$ cat src/rtl/mas_mod_accumulator.sv
// Accumulates signed add/sub-unit samples and reduces the running sum mod q.
// One correction step per cycle; final residue leaves on a valid/ready port.
module mas_mod_accumulator #(
  parameter int LEN_W = 4
) (
  input  logic             clk,
  input  logic             rst_n,
  input  logic             start,
  input  logic [LEN_W-1:0] len,
  input  logic [4:0]       q,
  input  logic             in_valid,
  input  logic [3:0]       in_data,
  output logic             in_ready,
  output logic             out_valid,
  output logic [3:0]       out_data,
  input  logic             out_ready,
  output logic             busy,
  output logic             err
);

  typedef enum logic [1:0] {
    IDLE,
    ACCUM,
    FIX,
    DONE
  } state_t;

  state_t             state;
  logic [3:0]         acc;
  logic signed [4:0]  q_r;
  logic signed [6:0]  work;
  logic [LEN_W:0]     cnt;

  logic signed [6:0]  q_ext;
  logic signed [6:0]  sum;
  logic               q_bad;
  logic [LEN_W:0]     len_cnt;

  assign q_ext   = {{2{q_r[4]}}, q_r};
  assign sum     = $signed({3'b000, acc})
                 + $signed({{3{in_data[3]}}, in_data});
  assign q_bad   = q[4] | (q == 5'd0);
  assign len_cnt = (len == '0) ? {1'b1, {LEN_W{1'b0}}}
                               : {1'b0, len};
  assign out_data = acc;

  always_ff @(posedge clk or negedge rst_n) begin
    if (!rst_n) begin
      state     <= IDLE;
      acc       <= '0;
      q_r       <= '0;
      work      <= '0;
      cnt       <= '0;
      in_ready  <= 1'b0;
      out_valid <= 1'b0;
      busy      <= 1'b0;
      err       <= 1'b0;
    end else begin
      unique case (state)
        IDLE: begin
          if (start) begin
            if (q_bad) begin
              err <= 1'b1;
            end else begin
              q_r      <= q;
              cnt      <= len_cnt;
              acc      <= '0;
              err      <= 1'b0;
              in_ready <= 1'b1;
              busy     <= 1'b1;
              state    <= ACCUM;
            end
          end
        end
        ACCUM: begin
          if (in_valid) begin
            work     <= sum;
            cnt      <= cnt - 1'b1;
            in_ready <= 1'b0;
            state    <= FIX;
          end
        end
        FIX: begin
          // residue is final only once neither correction applies
          unique case (1'b1)
            (work >= q_ext): work <= work - q_ext;
            (work < q_ext) && work[6]: work <= work + q_ext;
            default: begin
              acc <= work[3:0];
              if (cnt == '0) begin
                out_valid <= 1'b1;
                state     <= DONE;
              end else begin
                in_ready <= 1'b1;
                state    <= ACCUM;
              end
            end
          endcase
        end
        DONE: begin
          if (out_ready) begin
            out_valid <= 1'b0;
            busy      <= 1'b0;
            state     <= IDLE;
          end
        end
        default: state <= IDLE;
      endcase
    end
  end

endmodule

$ cat config.mk
export PLATFORM = ihp-sg13g2
export DESIGN_NAME = mas_mod_accumulator
export DESIGN_NICKNAME = d
export VERILOG_FILES = /design/src/rtl/mas_mod_accumulator.sv
export SDC_FILE = /design/constraint.sdc
export NUM_CORES = 1
export LEC_CHECK = 0
export ABC_CLOCK_PERIOD_IN_PS = 1740
export BUFFER_PORTS_ARGS = -buffer_cell sg13g2_buf_2
export CAP_MARGIN = 20
export CORE_UTILIZATION = 55
export CTS_BUF_LIST = sg13g2_buf_8
export CTS_CLUSTER_DIAMETER = 100
export CTS_CLUSTER_SIZE = 5
export DETAILED_ROUTE_END_ITERATION = 8
export PLACE_DENSITY = 0.77
export SLEW_MARGIN = 20
export SYNTH_ARGS = -nofsm -noshare
export SYNTH_HDL_FRONTEND = slang
export SYNTH_SLANG_ARGS = --single-unit
$ cat constraint.sdc
create_clock -name clk -period 1.74 [get_ports clk]
set_clock_uncertainty 0.05 [all_clocks]
set_input_delay 0.261 -clock clk [delete_from_list [all_inputs] [get_ports clk]]
set_output_delay 0.261 -clock clk [all_outputs]
set_load 0.005 [all_outputs]
==> summary.md, run 1 <==
| Metric | Value |
|---|---|
| Tot GR Track Use | 7.252% |
| Commonest non-fill, non-tap cell in the layout | o21ai_1 |
| WHS Endpoint | q_r[2]$_DFFE_PN0P_ |
| CP arrival | 1550 ps |
| Worst Path Buf+Inv | 0 |
| Final WL | 6794 µm |
| Yosys top cell area share | 36.31% |
| F_max | 0.6280 GHz |
| Max-Cap Viols | 0 |
| Fraction of layout cells with a size suffix above 1 | 13.38% |
| RR Endpoint | work[5]$_DFFE_PN0P_ |
| Drt wl/cell | 22.72 µm |
| #FFs+latches synth | 27 |
| Prevailing post-synth register cell | dfrbpq_1 |
| H-tree Lvls | 2 |
| Worst EP required | 1700 ps |
| Drt first pass iters | 4 |
| Distinct cells, synth | 35 |
| Antenna violations before repair | 0 |
| Nets | 318 |
| Worst slew margin | 88.33% |
| Status | complete, no violations |
| Final period utilization | 91.52% |
| Hold_sp | q[2] |
| Critical-path top delay cell | o21ai_1 |
| Hold depth | 3 |
| Post-DP Area | 3886 µm² |
| Largest net degree at the start of global routing | 9 |
| Critical-path cell list | nand2b_1, nand3_1, and3_1, a21o_2, and3_2, o21ai_1, o21ai_1, a221oi_1 |
| Cell taking the most area after synthesis | dfrbpq_1 |
| Register area share after synthesis | 36.31% |
| Hpwl dp | 5494 µm |
| Pins Over Slew Limit | 0 |
| Initial Util | 56.58% |
| Crit-path most repeated cell | o21ai_1 |
| First-pass GRT wire length | 11520 µm |
| Post-CTS Setup Bufs | 0 |
| RR Startpoint | work[2]$_DFFE_PN0P_ |
| Power density cells | 828.5 nW/µm² |
| Total die area | 13550 µm² |
| Fin worst setup slack | 147.5 ps |
| Most frequent cells in the layout | o21ai_1 (31), nor2_1 (30), dfrbpq_1 (27), buf_2 (26), nand2_1 (22) |
| Finished Cell Area | 4010 µm² |
| Total clock sinks | 27 |
| CP delay by family, top | compound AO/OA/AOI/OAI gates |
| Synth Instances | 258 |
| Area growth syn-to-layout | 10.06% |
| Total CTS buffers | 5 |
| Synth warn | 1 |
| Skew-Pair Late Insertion Delay | 140 ps |
| Synth area leaders | dfrbpq_1 (36%), o21ai_1 (7.7%), nor2_1 (6.0%) |
| Crit path launch type | flip-flop |
| Worst vdd ir | 10.76 mV |
| # Taps | 0 |
| Setup TNS | 0 ps |
| Routed vias/inst | 6.562 |
| Crit-path max FO | 5 |
| Max-fanout violation count | 0 |
| Vias in the first global route | 1991 |
| R2R Setup Slk | 150 ps |
| Dpl ws | 181.1 ps |
| Die W | 116.4 µm |
| DRC Markers | 0 |
| PortBufs | 25 |
| CTS tree | done |
| CTS clk-pin slew, worst paths | 30 ps |
| Leakage | 172.4 nW |
| CTS Hold Bufs | 0 |
| Drt initial violations | 60 |
| Path depth of the worst reg2reg path | 8 |
| Syn avg cell area | 14.12 µm² |
| Core area | 6439 µm² |
| Period minus WS final | 1592 ps |
| Syn_nets | 276 |
| Crit. End Element | flip-flop |
| Max Root-Sink Buffers | 2 |
| Final core utilization | 62.27% |
| RSZ-0062 raised after global routing | false |
| Antenna diodes | 0 |
| ANT nets after route | 0 |
| Final hold violations | 0 |
| Min-Delay Path Class | primary input to flip-flop |
| Crit Path Class | flip-flop to flip-flop |
| Floorplan row count | 21 |
| Root Driver | buf_8 |
| Final setup viols | 0 |
| Critical Path Max Stage Delay | 250 ps |
| Slew at the pin with the worst max-slew slack | 292.7 ps |
| Via count | 1962 |
| GPL Wtd Cong | 0.5073 |
| DIE HEIGHT | 116.4 µm |
| Grt ovf | 0 |
| Synth Cell Area | 3643 µm² |
| Total power draw | 3.322 mW |
| Post_cts resized | 0 |
| I/O Pins | 26 |
-- registers in the layout, summed over array words and instances (netlist names), 2 cells and up --
register / cells
state: 2
cnt: 5
q_r: 5
out_data: 4
work: 7
-- cells by family (layout without fill, tap and decap cells) --
kind of cell    count (synthesis)  in the layout  share of synthesized area, %
compound gates                 67             67                         18.92
xor+xnor                       10             10                         3.985
buf+inv                        24             65                         5.778
flops                          27             27                         36.31
mux                             7              7                         5.130
simple gates                  123            123                         29.88
-- through the flow --
step | hold slack (ps) | cells
2_1_floorplan | 219.3 | 258
3_3_place_gp | 226.6 | 293
3_5_place_dp | 232.3 | 293
4_1_cts | 222.2 | 299
5_1_grt | 234.5 | 299
6_report | 229.4 | 299
-- layout make-up --
type,count,area [µm²]
fillers,343,2429
multi-input cells,207,2110
flip-flops and latches,27,1323
repair buffers,43,359.3
clock buffers,5,117.9
inverters,16,94.35
clock inverters,1,5.443
-- power by group --
group,internal [mW],switching [mW]
combinational,0.725,0.824
clock,0.214,0.146
sequential,1.21,0.201
-- worst reg2reg max path, stage by stage, from the launching register on --
cell	delay [ps]
dfrbpq_1	230
nand2b_1	110
nand3_1	140
and3_1	140
a21o_2	170
and3_2	130
o21ai_1	250
o21ai_1	90
a221oi_1	150
-- how the worst max path moves through the flow --
stage | end | start | slack (ps) | cells after the start
after global placement | work[1]$_DFFE_PN0P_ | work[6]$_DFFE_PN0P_ | 200 | 8
after CTS | work[5]$_DFFE_PN0P_ | work[2]$_DFFE_PN0P_ | 170 | 8
after global routing | work[1]$_DFFE_PN0P_ | work[6]$_DFFE_PN0P_ | 20 | 8
after detailed placement | work[1]$_DFFE_PN0P_ | work[6]$_DFFE_PN0P_ | 180 | 8
final | work[5]$_DFFE_PN0P_ | work[2]$_DFFE_PN0P_ | 150 | 8
after floorplan | work[6]$_DFFE_PN0P_ | work[0]$_DFFE_PN0P_ | 300 | 9
-- synth_stat cells (4+ instances only) --
library cell	number
buf_1	4
o21ai_1	31
nand2b_1	15
a22oi_1	11
nand3_1	8
nor2b_1	7
a221oi_1	6
nor4_1	8
a21oi_1	12
and3_1	4
mux2_1	4
dfrbpq_1	27
nor2_1	30
nand2_1	22
nor3_1	14
inv_1	14
a21o_1	5
xnor2_1	8
-- routing by layer --
metal | GRT usage, % | up-vias | wire length [µm]
Metal4 | 0 | 0 | 176
Metal1 | - | 1023 | -
Metal3 | 12.46 | 46 | 3289
Metal2 | 17.12 | 893 | 3328
Metal5 | 0 | - | 0
(Power assumes the default switching activity.)
==> run 2, diff against run 1 <==
--- a/config.mk
+++ b/config.mk
@@ -5,7 +5,7 @@
 export SDC_FILE = /design/constraint.sdc
 export NUM_CORES = 1
 export LEC_CHECK = 0
-export ABC_CLOCK_PERIOD_IN_PS = 1740
+export ABC_CLOCK_PERIOD_IN_PS = 1480
 export BUFFER_PORTS_ARGS = -buffer_cell sg13g2_buf_2
 export CAP_MARGIN = 20
 export CORE_UTILIZATION = 55
==> constraint.sdc (replaced) <==
create_clock -name clk -period 1.48 [get_ports clk]
set_clock_uncertainty 0.05 [all_clocks]
set_input_delay 0.222 -clock clk [delete_from_list [all_inputs] [get_ports clk]]
set_output_delay 0.222 -clock clk [all_outputs]
set_load 0.005 [all_outputs]
==> summary.md, run 2 (synthesized netlist as in run 1, its figures left out) <==
| Metric | Value |
|---|---|
| Initial Util | 56.58% (unchanged) |
| Total die area | 13550 µm² (unchanged) |
| I/O Pins | 26 (unchanged) |
| Drt first pass iters | 4 (unchanged) |
| Tot GR Track Use | 7.747% (+0.49 points) |
| CTS tree | done |
| Area of the multi-input gates | 2134 µm² (+1.1%) |
| Drt initial violations | 129 (+110%) |
| Status | complete, no violations |
| Most frequent cells in the layout | buf_1 (42), o21ai_1 (31), buf_2 (31), nor2_1 (29), dfrbpq_1 (24) |
| Drt wl/cell | 23.44 µm (+3.1%) |
| FF/Latch Area | 1328 µm² (+0.41%) |
| Crit-path most repeated cell | buf_1 |
| Final period utilization | 98.14% (+6.6 points) |
| Hpwl dp | 5941 µm (+8.1%) |
| Power density cells | 973.4 nW/µm² (+17%) |
| DIE HEIGHT | 116.4 µm (unchanged) |
| Max-fanout violation count | 0 (unchanged) |
| Max reg flops | 7 (unchanged) |
| Fraction of layout cells with a size suffix above 1 | 15.81% (+2.4 points) |
| Largest net degree at the start of global routing | 9 (unchanged) |
| CP Depth | 10 (+2) |
| H-tree Lvls | 2 (unchanged) |
| Worst EP required | 1460 ps (-240 ps) |
| Crit Path Class | flip-flop to flip-flop |
| First-pass GRT wire length | 12270 µm (+6.5%) |
| Vias in the first global route | 2091 (+5.0%) |
| CP arrival | 1430 ps (-120 ps) |
| DRC Markers | 0 (unchanged) |
| Worst vdd ir | 17.28 mV (+61%) |
| CP delay by family, top | simple AND/OR/NAND/NOR gates |
| Area growth syn-to-layout | 17.08% |
| Biggest regs | work x7, cnt x5, q_r x5 |
| Critical-path cell list | nand2b_1, nand3_1, buf_1, and3_2, nor2_2, buf_1, nor2_1, nor3_1, a221oi_1, and3_1 |
| Max Root-Sink Buffers | 2 (unchanged) |
| PortBufs | 25 (unchanged) |
| Skew-Pair Late Insertion Delay | 140 ps (about the same) |
| Final hold violations | 0 (unchanged) |
| Top reg by flops | work |
| Antenna violations before repair | 0 (unchanged) |
| CTS clk-pin slew, worst paths | 30 ps (about the same) |
| Period minus WS final | 1452 ps (-140.0 ps) |
| CTS Hold Bufs | 0 (unchanged) |
| Final WL | 7711 µm (+13%) |
| Root Driver | buf_8 |
| Routed vias/inst | 6.377 (-2.8%) |
| ANT nets after route | 0 (unchanged) |
| Floorplan row count | 21 (unchanged) |
| Worst hold slack | 191.7 ps (-37.70 ps) |
| Critical Path Max Stage Delay | 220 ps (-30 ps) |
| Path depth of the worst reg2reg path | 10 (+2) |
| Crit-path max FO | 4 (-1) |
| Final setup viols | 0 (unchanged) |
| Crit path launch type | flip-flop |
| Critical-path top delay cell | dfrbpq_1 |
| Fillers | 358 (+4.4%) |
| Hold depth | 3 (unchanged) |
| # Taps | 0 (unchanged) |
| Commonest non-fill, non-tap cell in the layout | buf_1 |
| Grt ovf | 0 (unchanged) |
| Worst Path Buf+Inv | 2 (+2) |
| Total clock sinks | 27 (unchanged) |
| Min-Delay Path Class | primary input to flip-flop |
| Max-Cap Viols | 0 (unchanged) |
| Antenna diodes | 0 (unchanged) |
| Via count | 2098 (+6.9%) |
| Leakage | 152.1 nW (-12%) |
| Worst slew margin | 90.53% (+2.2 points) |
| Nets | 348 (+9.4%) |
| Core area | 6439 µm² (unchanged) |
| Slew at the pin with the worst max-slew slack | 237.3 ps (-55.40 ps) |
| Total CTS buffers | 5 (unchanged) |
| Crit. End Element | flip-flop |
| Total power draw | 4.152 mW (+25%) |
| RSZ-0062 raised after global routing | true |
| Die W | 116.4 µm (unchanged) |
| GPL Wtd Cong | 0.5069 (about the same) |
| F_max | 0.6885 GHz (+9.6%) |
| Pins Over Slew Limit | 0 (unchanged) |
-- run 2: changes by cell type in the layout (fill, tap and decap cells not counted), sizes merged --
cell / previous run / this run
buf: 48 / 78
-- run 2: where the power goes --
group | switching (mW) | internal, mW | total [mW]
Clock | 0.178 | 0.252 | 0.430
Combinational | 1.12 | 0.974 | 2.09
Sequential | 0.197 | 1.43 | 1.63
Total | 1.49 | 2.66 | 4.15
-- run 2: worst register-to-register path, delay by kind of cell, from the launching register on --
family,cells,stage delay [ps]
AOI/OAI and AO/OA,1,130
DFF,1,220
buffers and inverters,2,210
and+or+nand+nor,7,730
-- run 2: worst paths after layout --
check | startpoint | end | slack (ps)
min | q[1] | q_r[1]$_DFFE_PN0P_ | 190
max in group asynchronous | rst_n | q_r[4]$_DFFE_PN0P_ | 850
min reg2reg | err$_DFFE_PN0P_ | err$_DFFE_PN0P_ | 240
max reg2reg | q_r[2]$_DFFE_PN0P_ | work[4]$_DFFE_PN0P_ | 30
min in group asynchronous | rst_n | state[1]$_DFFE_PN0P_ | 270
max | q_r[2]$_DFFE_PN0P_ | work[4]$_DFFE_PN0P_ | 30
-- run 2: per-stage QoR --
stage / util [%] / cells / setup slack, ps / instance area, µm² / setup TNS (ps)
global route: 66.24 / 329 / -93.10 / 4266 / -663.7
detailed placement: 62.89 / 315 / -1.697 / 4050 / -1.697
CTS: 65.00 / 321 / 15.81 / 4186 / 0
floorplan: - / 258 / 43.97 / 3643 / 0
global placement: 62.89 / 315 / 46.65 / 4050 / 0
finish: 66.24 / 329 / 27.51 / 4266 / 0
-- run 2: cell type report --
cell class / instances / area share (%)
timing repair buffer: 73 / 13.74
multi-input combinational: 207 / 50.02
clock inverter: 1 / 0.1276
inverter: 16 / 2.212
sequential: 27 / 31.14
clock buffer: 5 / 2.765
-- run 2: layer usage --
metal   global-route usage (%)  vias to the layer above  wire length (µm)
Metal1                       -                     1086                 -
Metal2                   19.33                      953              4071
Metal3                   12.41                       59              3403
Metal4                  0.1754                        0               236
Metal5                       0                        -                 0
-- run 2: timing repair --
item	CTS	global route
resized for setup	3	7
setup buffers	0	8
pin swaps	3	15
endpoints found under the setup margin	2	13
